## config.mk

```make
export PLATFORM = ihp-sg13g2
export DESIGN_NAME = multicycle_controller
export DESIGN_NICKNAME = d
export VERILOG_FILES = /design/src/rtl/multicycle_controller.sv
export SDC_FILE = /design/constraint.sdc
export NUM_CORES = 1
export LEC_CHECK = 0
export ABC_CLOCK_PERIOD_IN_PS = 1180
export BUFFER_PORTS_ARGS = -buffer_cell sg13g2_buf_2
export CORE_AREA = 20 20 83 86
export CTS_CLUSTER_DIAMETER = 120
export DETAILED_ROUTE_END_ITERATION = 8
export DIE_AREA = 0 0 103 106
export GPL_TIMING_DRIVEN = 0
export PLACE_DENSITY = 0.59
export SETUP_SLACK_MARGIN = 0.15
export SYNTH_ARGS = -nofsm -noshare
export SYNTH_HDL_FRONTEND = slang
export SYNTH_SLANG_ARGS = --single-unit
export TNS_END_PERCENT = 50
```

## constraint.sdc

```tcl
create_clock -name clk -period 1.18 [get_ports clk]
set_clock_uncertainty 0.05 [all_clocks]
set_input_delay 0.118 -clock clk [delete_from_list [all_inputs] [get_ports clk]]
set_output_delay 0.118 -clock clk [all_outputs]
set_load 0.02 [all_outputs]
```

## src/rtl/multicycle_controller.sv

```systemverilog
// rtl/multicycle_controller.sv - multicycle RV32I control FSM
module multicycle_controller (
   input  logic       clk,
   input  logic       rst_n,
   input  logic [6:0] op,
   input  logic [2:0] funct3,
   input  logic       funct7b5,
   input  logic       zero,
   input  logic       comparison,
   input  logic       mem_ready,
   output logic [3:0] ALUControl,
   output logic [1:0] ALUSrcA,
   output logic [1:0] ALUSrcB,
   output logic [1:0] ResultSrc,
   output logic [2:0] ImmSrc,
   output logic       AdrSrc,
   output logic       IRWrite,
   output logic       PCWrite,
   output logic       RegWrite,
   output logic       MemWrite,
   output logic       illegal
);

   typedef enum logic [3:0] {
      FETCH, DECODE, MEMADR, MEMREAD, MEMWB, MEMWRITE,
      EXECUTER, EXECUTEI, ALUWB, BRANCH, JAL, TRAP
   } state_t;

   localparam logic [6:0] OP_LW  = 7'b0000011;
   localparam logic [6:0] OP_SW  = 7'b0100011;
   localparam logic [6:0] OP_R   = 7'b0110011;
   localparam logic [6:0] OP_I   = 7'b0010011;
   localparam logic [6:0] OP_BR  = 7'b1100011;
   localparam logic [6:0] OP_JAL = 7'b1101111;

   state_t state, state_n;
   logic   irw, pcw, rw, mw;

   // funct3/funct7b5 to ALU operation, shared by register and immediate forms
   function automatic logic [3:0] alu_decode(input logic [2:0] f3, input logic f7b5);
      case (f3)
         3'b000:  alu_decode = f7b5 ? 4'b0001 : 4'b0000;
         3'b001:  alu_decode = 4'b0111;
         3'b010:  alu_decode = 4'b0101;
         3'b011:  alu_decode = 4'b0110;
         3'b100:  alu_decode = 4'b0100;
         3'b101:  alu_decode = f7b5 ? 4'b1001 : 4'b1000;
         3'b110:  alu_decode = 4'b0011;
         default: alu_decode = 4'b0010;
      endcase
   endfunction

   // immediate format follows the opcode in every state
   always_comb begin
      case (op)
         OP_SW:   ImmSrc = 3'b001;
         OP_BR:   ImmSrc = 3'b010;
         OP_JAL:  ImmSrc = 3'b011;
         default: ImmSrc = 3'b000;
      endcase
   end

   // per-state datapath controls and next-state selection
   always_comb begin
      state_n    = state;
      ALUControl = 4'b0000;
      ALUSrcA    = 2'b00;
      ALUSrcB    = 2'b00;
      ResultSrc  = 2'b00;
      AdrSrc     = 1'b0;
      irw        = 1'b0;
      pcw        = 1'b0;
      rw         = 1'b0;
      mw         = 1'b0;
      case (state)
         FETCH: begin
            ALUSrcB   = 2'b10;
            ResultSrc = 2'b10;
            irw       = mem_ready;
            pcw       = mem_ready;
            if (mem_ready) state_n = DECODE;
         end
         DECODE: begin
            ALUSrcA = 2'b01;
            ALUSrcB = 2'b01;
            case (op)
               OP_LW, OP_SW: state_n = MEMADR;
               OP_R:         state_n = EXECUTER;
               OP_I:         state_n = EXECUTEI;
               OP_BR:        state_n = BRANCH;
               OP_JAL:       state_n = JAL;
               default:      state_n = TRAP;
            endcase
         end
         MEMADR: begin
            ALUSrcA = 2'b10;
            ALUSrcB = 2'b01;
            state_n = (op == OP_LW) ? MEMREAD : MEMWRITE;
         end
         MEMREAD: begin
            AdrSrc = 1'b1;
            if (mem_ready) state_n = MEMWB;
         end
         MEMWB: begin
            ResultSrc = 2'b01;
            rw        = 1'b1;
            state_n   = FETCH;
         end
         MEMWRITE: begin
            AdrSrc = 1'b1;
            mw     = 1'b1;
            if (mem_ready) state_n = FETCH;
         end
         EXECUTER: begin
            ALUSrcA    = 2'b10;
            ALUControl = alu_decode(funct3, funct7b5);
            state_n    = ALUWB;
         end
         EXECUTEI: begin
            ALUSrcA    = 2'b10;
            ALUSrcB    = 2'b01;
            // addi has no subtract form, so funct7b5 only matters for shifts
            ALUControl = alu_decode(funct3, funct7b5 & (funct3 != 3'b000));
            state_n    = (funct3 == 3'b001 && funct7b5) ? TRAP : ALUWB;
         end
         ALUWB: begin
            rw      = 1'b1;
            state_n = FETCH;
         end
         BRANCH: begin
            ALUSrcA = 2'b10;
            state_n = FETCH;
            case (funct3)
               3'b000: begin ALUControl = 4'b0001; pcw = zero;       end
               3'b001: begin ALUControl = 4'b1010; pcw = comparison; end
               3'b100: begin ALUControl = 4'b1011; pcw = comparison; end
               3'b101: begin ALUControl = 4'b1100; pcw = comparison; end
               default: state_n = TRAP;
            endcase
         end
         JAL: begin
            ALUSrcA = 2'b01;
            ALUSrcB = 2'b10;
            pcw     = 1'b1;
            state_n = ALUWB;
         end
         default: state_n = TRAP;
      endcase
   end

   // state register; illegal latches on entry to the terminal trap state
   always_ff @(posedge clk or negedge rst_n) begin
      if (!rst_n) begin
         state   <= FETCH;
         illegal <= 1'b0;
      end else begin
         state <= state_n;
         if (state_n == TRAP) illegal <= 1'b1;
      end
   end

   // enables are held off for as long as reset is asserted
   assign IRWrite  = irw & rst_n;
   assign PCWrite  = pcw & rst_n;
   assign RegWrite = rw  & rst_n;
   assign MemWrite = mw  & rst_n;

endmodule
```

==> flow_results.org, run 1 <==
** STA
- Number of endpoints failing setup at the final stage :: 4
- In the post-route analysis, the smallest setup slack over all paths is -0.02054 ns.
- Slew at the pin closest to its max-slew limit :: 0.2290 ns
- Number of max-slew violations in the final report :: 0
- Headroom to the max-slew limit came out at 0.9087.
- Dividing the final minimum period by the clock period gives 1.017.
- Setup repair after global routing missed its margin :: yes
- Period minus WS final :: 1.201 ns
- Maximum frequency from static timing analysis :: 833.0 MHz
- Sum of negative setup slack :: -0.05321 ns
- Final hold analysis gives a worst-case slack of 0.1512 ns.
- The number of hold violations in the final report is 0.
- Pins over their fanout limit :: 0

** Status
- Outcome :: complete, but fails checks
- Violations in the final reports :: setup timing

** Setup path
- The most critical setup path has its startpoint at state[2]$_DFF_PN0_.
- The critical path ends at ALUControl[2].
- Counting cells, the worst reg-to-reg path comes to 8.
- The endpoint identified for the worst register-to-register timing path is illegal$_DFFE_PN0P_.
- Setup slack on the worst reg-to-reg path comes out at 0.01 ns.
- The worst setup path is launched from a flip-flop.
- The worst setup path is of the reg2out kind.
- Data arrives at the worst endpoint at 1.03 ns.
- CP required :: 1.01 ns
- Top fanout value on the critical path :: 5
- RR Startpoint :: state[1]$_DFF_PN0_
- The worst setup path is captured at an output pin.

** Synthesis
- The most used flip-flop cell after synthesis is sg13g2_dfrbpq_1.
- The synthesized design spends more area on one cell type than any other, namely sg13g2_dfrbpq_1.
- Number of different library cells in the post-synthesis netlist :: 31
- Register bit total from synthesis :: 5
- The commonest cells after synthesis are 15 x sg13g2_o21ai_1, 13 x sg13g2_nor2_1, 9 x sg13g2_nand2_1.
- The share of the Yosys chip area taken by registers is 0.1781.
- In the post-synthesis netlist, the biggest area contributors are sg13g2_dfrbpq_1 18%, sg13g2_o21ai_1 9.9%, sg13g2_nor2_1 6.9%.
- Synthesis handed over a netlist of 124 instances.
- Synth warn :: 1
- Fraction of post-synthesis cell area in the top cell type by area :: 0.1781
- In this run the mean area of a mapped cell was 11.09 sq um.
- By instance count, the leading cell after synthesis is sg13g2_o21ai_1.
- The number of nets handed over by synthesis was 140.
- Post-Synthesis Cell Area :: 0.001375 sq mm

** Placed design
- Detailed Place HPWL :: 3.054 mm
- After detailed placement, the total cell area comes to 0.001711 sq mm.
- Number of I/O port buffers :: 31
- Final Wtd Congestion :: 0.5310

** Global routing
- Vias in the first global route :: 1,074
- Maximum number of pins on one net before global-route repair :: 9
- The first global-routing pass estimated 6.681 mm of wire.
- Overall track demand over capacity in global routing :: 0.05385
- The initial antenna violation count is 0.
- After global routing the overflow that remains totals 0.

** Route
- After detailed routing, the total wire length is 4.442 mm.
- The count of nets left with antenna violations once routing finished came out at 0.
- DRC viols :: 0
- Dividing the detail-routed wire length by the instance count gives 22.55 um.
- Starting DRC count in detailed routing :: 74
- Detailed-route via count :: 1,148
- Detail-routed via count per cell :: 5.827
- Number of optimization iterations in the first detailed-route pass :: 4

** Clock tree
- The number of clock buffers added by TritonCTS is 3.
- Clock insertion delay at the later pin of the skew report :: 0.14 ns
- CTS saw 5 sinks.
- Clock Tree Buf Depth :: 2
- TritonCTS built the clock tree.
- Clock-pin slew was measured on the worst setup and hold paths at 0.04 ns.
- The tree is rooted in a sg13g2_buf_2.
- H-tree depth :: 1

** Floorplan
- Measured along the y axis, the die boundary spans 106 um.
- Io pins :: 35
- The initial utilization of the core area, before any placement, comes to 0.3644.
- Tap Count :: 0
- The floorplan has 16 rows.
- Die Wd :: 103 um
- Total Die Area :: 0.01092 sq mm
- In this run the standard cell core region covers 0.003774 sq mm.

** Finish
- Summing all multi-input logic gate instances after layout gives 0.001118 sq mm.
- 0 antenna diodes ended up in the layout.
- After the last flow step, the layout net total stands at 214.
- At the end of the flow the core is filled with cells to 0.6067.
- Across the whole layout, storage elements account for 252.2 sq um.
- The finished cells cover 0.002290 sq mm.
- Fraction of layout cells with a size suffix above 1 :: 0.4213
- Compared with the post-synthesis result, the final layout area differs by 66.49%.
- Counting the fill cells in the layout gives 203.

** Power
- VDD sags by at most 3905 uV.
- Pwr per Cell Area :: 920.2 mW/mm^2
- The design draws 2.107 mW.
- Summed over all cells, the static leakage comes to 111.9 nW.

** Worst hold path
- In this run the worst hold path is classified as in2async.

** Job
- The tool flagged a number of max-cap violations equal to 0.
## worst min-delay path by stage
stage	start	endpoint	slack [ns]	cells past startpoint
floorplan	rst_n	illegal$_DFFE_PN0P_	0.17	0
global placement	illegal$_DFFE_PN0P_	illegal$_DFFE_PN0P_	0.26	1
detailed placement	illegal$_DFFE_PN0P_	illegal$_DFFE_PN0P_	0.27	1
CTS	rst_n	state[0]$_DFF_PN0_	0.15	1
global route	rst_n	state[0]$_DFF_PN0_	0.14	1
finish	rst_n	state[0]$_DFF_PN0_	0.15	1
## cell usage in the layout (no fill, tap or decap), types with 5 or more instances in the layout
cell	Yosys	routed
sg13g2_or2_1	6	5
sg13g2_inv_1	5	5
sg13g2_nand2_1	9	5
sg13g2_o21ai_1	15	15
sg13g2_nand2b_1	8	6
sg13g2_nor2_1	13	8
sg13g2_nor2_2	1	6
sg13g2_buf_8	1	8
sg13g2_buf_2	3	38
sg13g2_a21oi_1	8	5
sg13g2_buf_1	4	31
## registers in the layout, summed over array words and instances, names as in the netlist
register,cells
state,4
illegal,1
## layout make-up
cell class | count | area share
Buffer | 9 | 0.04754
Clock buffer | 3 | 0.01189
Clock inverter | 1 | 0.002377
Inverter | 5 | 0.01268
Multi-Input combinational cell | 104 | 0.4881
Sequential cell | 5 | 0.1101
Tie cell | 1 | 0.003170
Timing Repair Buffer | 69 | 0.3241
## power by group
part / internal, mW / switching, mW
registers: 0.348 / 0.0371
logic: 0.837 / 0.789
clock network: 0.0524 / 0.0435
total: 1.24 / 0.870
## logic make-up (layout without fill, tap and decap cells)
family | Yosys count | in the layout | share of synthesized area
AOI/OAI and AO/OA | 32 | 32 | 0.2361
xor gates and xnor gates | 1 | 1 | 0.01055
buffers and inverters | 14 | 87 | 0.08840
DFF | 5 | 5 | 0.1781
muxes | 1 | 1 | 0.01319
other | 1 | 1 | 0.005277
and+or+nand+nor | 70 | 70 | 0.4684
## stage by stage
stage | worst slack, ns | cells
4_1_cts | -0.006359 | 187
5_1_grt | -0.1224 | 197
6_report | -0.02054 | 197
3_5_place_dp | -0.1207 | 162
2_1_floorplan | 0.1510 | 124
3_3_place_gp | 0.01127 | 155
## critical path, stage by stage (launching register included)
cell and delay [ns]:
sg13g2_dfrbpq_2 0.20, sg13g2_buf_8 0.08, sg13g2_buf_16 0.07, sg13g2_nor2b_2 0.07
sg13g2_and2_2 0.13, sg13g2_nand2_2 0.07, sg13g2_a21oi_2 0.07, sg13g2_a21o_1 0.13
sg13g2_buf_8 0.08
## routing by layer
| layer | up-vias | global-route usage | wire length, um |
|---|---|---|---|
| Metal1 | 584 | - | - |
| Metal2 | 516 | 0.1467 | 2372 |
| Metal3 | 48 | 0.07735 | 1831 |
| Metal4 | 0 | 0.002299 | 239 |
| Metal5 | - | 0 | 0 |
## repair_timing
item | in CTS | in global routing
setup endpoints to repair | 17 | 20
pin swaps | 15 | 19
hold buffers | 0 | 0
setup buffers | 21 | 10
gates resized for setup | 30 | 22
No activity file was read; power rests on OpenSTA's default activity.
==> run 2, diff against run 1 <==
Settings changed: CTS_BUF_LIST set to sg13g2_buf_8.
==> run 2 against run 1 <==
Against the previous run: the flow still finishes with violations (setup timing); clock power rose to 2.6 times the previous value; hold slack improved by 0.024 ns; wire length fell by 4.3%; design area shrank 4.7%; sequential power up 4%; critical path type unchanged; largest cell class unchanged.
==> flow_results.org, run 2 (synthesis results as in run 1) <==
** Status
- Outcome :: complete, but fails checks
- Violations in the final reports :: setup timing

** Job
- Across the run, the number of max-cap violations was 0.

** Global routing
- Entering global routing, the biggest net connects 9 pins.
- Overall track demand over capacity in global routing :: 0.05269
- The via count of the first global-routing pass was 1,046.
- Wire length of the first global-routing pass :: 6.501 mm
- Antenna violations before repair :: 0
- Overflow after GRT :: 0

** Setup path
- The worst setup path is of the reg2out kind.
- Cell-by-cell trace of the critical path :: buf_8, buf_16, nor2b_2, and2_2, nand2_2, a21oi_1, a21o_1, buf_8
- Beginning of the critical path :: state[2]$_DFF_PN0_
- Data on the critical path is required at its endpoint by 1.01 ns.
- Cell with the largest stage delay on the worst path :: sg13g2_dfrbpq_2
- The cell family contributing the most delay on the critical path is simple AND/OR/NAND/NOR gates.
- Buffering stage count on the worst path with inverters included :: 3
- STA puts the critical path data arrival time at 1.02 ns.
- Element type at the critical path end :: output pin
- Launching element type of the critical path :: flip-flop
- Top fanout value on the critical path :: 5
- CP dominant cell by count :: sg13g2_buf_8
- Slowest stage delay, CP :: 0.20 ns
- RR Startpoint :: state[1]$_DFF_PN0_

** Clock tree
- The clock passes through at most 2 buffers.
- Clock edge transition at the registers on the reported setup and hold paths :: 0.02 ns
- Num CTS Buffers :: 3
- The root buffer cell chosen for the clock tree is sg13g2_buf_8.
- CTS tree :: done
- Post-cts hold buffer count :: 0
- H-tree depth :: 1
- Clock insertion delay at the later pin of the skew report :: 0.12 ns
- TritonCTS Sinks :: 5

** Floorplan
- Io pins :: 35
- The initial utilization of the core area, before any placement, comes to 0.3644.
- Total Die Area :: 0.01092 sq mm
- Die Wd :: 103 um
- The total area inside the core boundary comes to 0.003774 sq mm.
- Tap Count :: 0
- The die is 106 um tall.
- The initialized floorplan defines 16 standard-cell rows.

** Finish
- Synthesis-to-finish area growth :: 58.71%
- Most frequent cells in the layout :: 34 x sg13g2_buf_2, 27 x sg13g2_buf_1, 15 x sg13g2_o21ai_1
- Excluding fillers, the count of instances in the completed layout stands at 189.
- The library cell used most frequently in the layout, excluding fill and tap cells, is sg13g2_buf_2.
- state holds more flip-flops than any other register.
- Max reg flops :: 4
- Fraction of layout cells with a size suffix above 1 :: 0.3704
- After the last flow step, the layout net total stands at 206.
- Number of diodes :: 0
- Core Util, Final :: 0.5784
- Biggest registers after layout :: state (4), illegal (1)
- Summing all non-filler instances in the final layout gives an area of 0.002183 sq mm.

** Placed design
- Cell area after placement :: 0.001711 sq mm
- Final Wtd Congestion :: 0.5310
- Input and output buffers added on the ports amount to 31.
- Detailed Place HPWL :: 3.054 mm
- The number of placed instances, taps included, is 162.

** STA
- Setup slack on the critical path of the routed design comes to -0.005930 ns.
- Maximum frequency from static timing analysis :: 843.2 MHz
- In the finished design, the share of the clock period the worst path needs comes to 1.005.
- Setup repair after global routing missed its margin :: yes
- Final hold vios :: 0
- The number of max-fanout violations in the final report was 0.
- The worst pin sits at a relative slew slack of 0.9014.
- The smallest clock period supported by the final layout is computed as 1.186 ns.
- For the pin with the worst max-slew slack, the measured transition is 0.2471 ns.
- Number of max-slew violations in the final report :: 0
- Setup violations remaining at the end of the flow were counted as 1.
- Hold is met by 0.1755 ns.

** Route
- Summing over every cut layer, the via total after detailed routing is 1,092.
- After the first detailed-routing iteration, the DRC count stood at 71.
- Detail-routed via count per cell :: 5.778
- For this block, wires on Metal2 add up to 2.259 mm.
- DRT antenna net count :: 0
- DRC viols :: 0
- Total Metal3 wirelength after detailed routing :: 1.778 mm
- Wires add up to 4.249 mm.
- Detailed routing placed a total of 212 um of wire on Metal4.
- After detailed routing, the average wire length per cell comes to 22.48 um.
- For this run, the detailed router's first-pass iteration total came to 4.

** Power
- Power spread over the standard cell area amounts to 942.2 mW/mm^2.
- Leakage power summed over all cells :: 115.2 nW
- VDD sags by at most 9750 uV.

** Worst hold path
- The path class of the tightest hold or removal check is in2async.
[run 2: cell count changes in the layout (fill, tap and decap cells not counted), moves of 2 or more]
cell            previous run  this run
sg13g2_a21oi_1             5         8
sg13g2_a21oi_2             3         0
sg13g2_buf_1              31        27
sg13g2_buf_2              38        34
sg13g2_nor3_1              2         4
sg13g2_nor3_2              4         2
[run 2: repair_timing]
action,4_1_cts,5_1_grt
gates resized for setup,23,14
endpoints found under the setup margin,15,19
pin swaps,8,10
setup buffers,13,10
[run 2: where the power goes]
| part | switching [mW] | internal, mW | total (mW) |
|---|---|---|---|
| clock network | 0.0592 | 0.189 | 0.248 |
| logic | 0.705 | 0.702 | 1.41 |
| registers | 0.0518 | 0.350 | 0.402 |
| total | 0.816 | 1.24 | 2.06 |
[run 2: final timing paths]
kind	end	slack [ns]	cells after the start
worst max-delay path	ALUControl[2]	-0.006	8
worst min-delay path	state[0]$_DFF_PN0_	0.18	1
worst max register to register	illegal$_DFFE_PN0P_	0.03	9
worst min register to register	illegal$_DFFE_PN0P_	0.28	1
max in group asynchronous	state[2]$_DFF_PN0_	0.88	1
min in group clk	state[2]$_DFF_PN0_	0.23	3
[run 2: stage by stage]
| step | total power [mW] | TNS, ns | setup WS, ns |
|---|---|---|---|
| detailed placement | 1.368 | -0.4182 | -0.1207 |
| CTS | 1.896 | 0 | 0.009333 |
| global placement | 1.334 | 0 | 0.01127 |
| floorplan | 1.043 | 0 | 0.1510 |
| global route | 2.197 | -0.3409 | -0.07179 |
| finish | 2.057 | -0.005930 | -0.005930 |
[run 2: layout make-up]
cell class / instances / area, sq um
Timing Repair Buffer: 61 / 618.7
Multi-Input combinational cell: 104 / 1078
Buffer: 9 / 123.4
Inverter: 5 / 27.22
Fill cell: 220 / 1591
Sequential cell: 5 / 252.2
Tie cell: 1 / 7.258
Clock inverter: 1 / 5.443
Clock buffer: 3 / 70.76
[run 2: worst reg2reg max path, stage delays in order, from the launching register on]
cell	delay (ns)
sg13g2_dfrbpq_2	0.19
sg13g2_buf_8	0.08
sg13g2_buf_16	0.07
sg13g2_buf_2	0.11
sg13g2_a21oi_1	0.08
sg13g2_nor2b_1	0.05
sg13g2_a221oi_1	0.10
sg13g2_buf_2	0.12
sg13g2_nor2_1	0.03
sg13g2_or3_1	0.15
[run 2: routing by layer]
| metal | share of wire | vias up | global-route usage |
|---|---|---|---|
| Metal2 | 0.53 | 483 | 0.1425 |
| Metal4 | 0.050 | 0 | 0 |
| Metal1 | - | 567 | - |
| Metal3 | 0.42 | 42 | 0.07801 |
| Metal5 | 0 | - | 0 |
==> run 3, diff against run 2 <==
Settings changed: ABC_CLOCK_PERIOD_IN_PS 1180 to 1450.
Clock period 1.18 ns to 1.45 ns, I/O delays scaled along.
==> run 3 against run 2 <==
Against the previous run: the run now ends clean; sequential share of layout area rose by 1.6 points; critical path depth did not move; largest power group unchanged; design area fell by 13%; sequential power fell by 18%; via count fell by 7.0%; largest cell class unchanged.
==> flow_results.org, run 3 (synthesis results as in run 1) <==
** Clock tree
- The clock reaches the later pin of the worst-skew pair after 0.12 ns.
- CTS tree :: done
- Post-cts hold buffer count :: 0
- CTS built an H-tree with a depth of 1.
- TritonCTS Sinks :: 5
- Clock edge transition at the registers on the reported setup and hold paths :: 0.02 ns
- Clock Tree Buf Depth :: 2
- The tree is rooted in a sg13g2_buf_8.
- Buffers inserted during clock tree synthesis total 3.

** Job
- Max-capacitance violation count :: 0

** Setup path
- Of all nets on the critical path, the largest fanout is 8.
- Slowest stage delay, CP :: 0.21 ns
- Internal reg-to-reg setup slack :: 0.28 ns
- Buffering stage count on the worst path with inverters included :: 3
- STA classifies the critical path startpoint as a flip-flop.
- The cell family contributing the most delay on the critical path is buffers and inverters.
- CP required :: 1.25 ns
- Crit Path Category :: reg2out
- Cell with the largest stage delay on the worst path :: sg13g2_dfrbpq_2
- The worst setup path is captured at an output pin.
- Critical path data arrival time :: 1.05 ns
- Cell-by-cell trace of the critical path :: buf_8, buf_8, nor2b_2, nand2_2, nor2_2, o21ai_1, o21ai_1, buf_2

** Finish
- The final layout contains 187 nets.
- In the layout the commonest cells are 34 x sg13g2_buf_2, 15 x sg13g2_o21ai_1, 11 x sg13g2_nor2_1, 11 x sg13g2_buf_1.
- Compared with the post-synthesis result, the final layout area differs by 38.13%.
- Max reg flops :: 4
- Number of standard cells in the layout, taps in and fillers out :: 170
- 0 antenna diodes ended up in the layout.
- For this run, the share of the core covered by cells in the final layout is 0.5034.
- state holds more flip-flops than any other register.
- Fraction of layout cells with a size suffix above 1 :: 0.3294
- In the final layout, the registers with the most flip-flops are state (4), illegal (1).
- Most common cell after layout, fill and taps aside :: sg13g2_buf_2
- The multi-input combinational cells in the finished layout cover a total of 0.001036 sq mm.
- The finished cells cover 0.001900 sq mm.
- Registers take 250.4 sq um.
- Counting the fill cells in the layout gives 244.

** STA
- The number of max-fanout violations in the final report is 0.
- The number of hold violations in the final report came to 0.
- Number of endpoints failing setup at the final stage :: 0
- Setup repair after global routing missed its margin :: no
- Sum of negative setup slack :: 0 ns
- Slew at the pin closest to its max-slew limit :: 0.2387 ns
- Max_slew headroom :: 0.9048
- Number of max-slew violations in the final report :: 0
- Timing would allow up to 805.6 MHz.
- Period minus WS final :: 1.241 ns
- Dividing the final minimum period by the clock period gives 0.8560.

** Placed design
- Including well taps, the total number of placed cells is 162.
- Detailed Place HPWL :: 3.042 mm
- Routability-driven placement finished with a final weighted congestion of 0.5293.
- Cell area after placement :: 0.001707 sq mm
- Number of I/O port buffers :: 31

** Route
- Summed over all nets, wire length on Metal3 after detailed routing comes to 1.691 mm.
- The routed design has 3.869 mm of wire.
- Average detailed-routed wire length per instance :: 22.76 um
- DRT antenna net count :: 0
- Number of optimization iterations in the first detailed-route pass :: 4
- Summing over every cut layer, the via total after detailed routing is 1,016.
- After detailed routing, the Metal4 layer carries 128 um of wire.
- After detailed routing, the number of remaining DRC violations is 0.
- The detailed router finished its first iteration with 83 violations.
- DRT Metal2 WL :: 2.049 mm
- Detail-routed via count per cell :: 5.976

** Power
- The share of total power dissipated in the clock network is 0.145.
- Pwr per Cell Area :: 754.3 mW/mm^2
- P_sw :: 0.5945 mW
- In this run the static leakage power is 128.0 nW.
- The worst-case IR drop observed on VDD is 10,880 uV.
- Of the total power, registers draw 0.230.
- Internal power comes to 0.8383 mW.
- Comb power frac :: 0.625
- Of the total power, the share spent switching nets is 0.4149.
- Overall power consumption after layout is estimated at 1.433 mW.

** Floorplan
- The floorplan step defined a die boundary enclosing 0.01092 sq mm.
- The floorplan step set the die height to 106 um.
- For this configuration, the core starts out at a cell density of 0.3644.
- Tap Count :: 0
- Io pins :: 35
- Die Wd :: 103 um
- Placement row count :: 16
- Total core area :: 0.003774 sq mm

** Global routing
- The first global-routing pass estimated 6.012 mm of wire.
- Overflow after GRT :: 0
- Overall track demand over capacity in global routing :: 0.04778
- Maximum number of pins on one net before global-route repair :: 9
- Vias in the first global route :: 1,002
- The initial antenna violation count was 0.

** Status
- The run finished with clean final reports.

** Worst hold path
- In this run the worst hold path is classified as in2async.
run 3: changes by cell type in the layout (fill, tap and decap cells not counted), moves of 2 or more:
cell	previous run	this run
sg13g2_buf_1	27	11
sg13g2_buf_16	2	0
sg13g2_buf_8	8	6
sg13g2_nand2_1	6	8
sg13g2_nand2_2	3	1
sg13g2_nor2_1	9	11
sg13g2_nor2_2	5	3
sg13g2_nor3_1	4	6
sg13g2_nor3_2	2	0
run 3: worst paths after layout:
kind	cells past startpoint	to	from
max reg2reg	6	illegal$_DFFE_PN0P_	state[2]$_DFF_PN0_
min	1	state[3]$_DFF_PN0_	rst_n
min in group clk	3	state[2]$_DFF_PN0_	op[4]
max in group asynchronous	1	state[1]$_DFF_PN0_	rst_n
min reg2reg	1	illegal$_DFFE_PN0P_	illegal$_DFFE_PN0P_
max	8	ALUControl[1]	state[1]$_DFF_PN0_
run 3: stage by stage:
step	worst slack [ns]	hold slack, ns
after floorplan	0.3840	0.1920
after global placement	0.2243	0.2575
after detailed placement	0.1046	0.2605
after CTS	0.1369	0.2015
after global routing	0.1434	0.2113
final	0.2088	0.2005
run 3: cell type report:
type / instances / area share
repair buffers: 42 / 0.2073
multi-input cells: 104 / 0.5454
plain buffers: 9 / 0.05731
flip-flops and latches: 5 / 0.1318
inverters: 5 / 0.01433
clock inverters: 1 / 0.002865
clock buffers: 3 / 0.03725
tie cells: 1 / 0.003820
run 3: repair_timing:
action                                  4_1_cts  5_1_grt
endpoints found under the setup margin        5        5
pin swaps                                     0        3
setup buffers                                 0        4
gates resized for setup                       8       10
run 3: power groups by stage:
stage	sequential, mW	clock (mW)	combinational [mW]
6_report	0.330	0.208	0.895
5_1_grt	0.335	0.216	0.981
4_1_cts	0.326	0.207	0.813
3_5_place_dp	0.323	0	0.783
3_3_place_gp	0.324	0	0.761
2_1_floorplan	0.317	0	0.531
run 3: per-layer routing:
| metal | GRT usage | share of wire | up-vias |
|---|---|---|---|
| Metal3 | 0.06978 | 0.44 | 25 |
| Metal5 | 0 | 0 | - |
| Metal4 | 0 | 0.033 | 0 |
| Metal2 | 0.1306 | 0.53 | 466 |
| Metal1 | - | - | 525 |
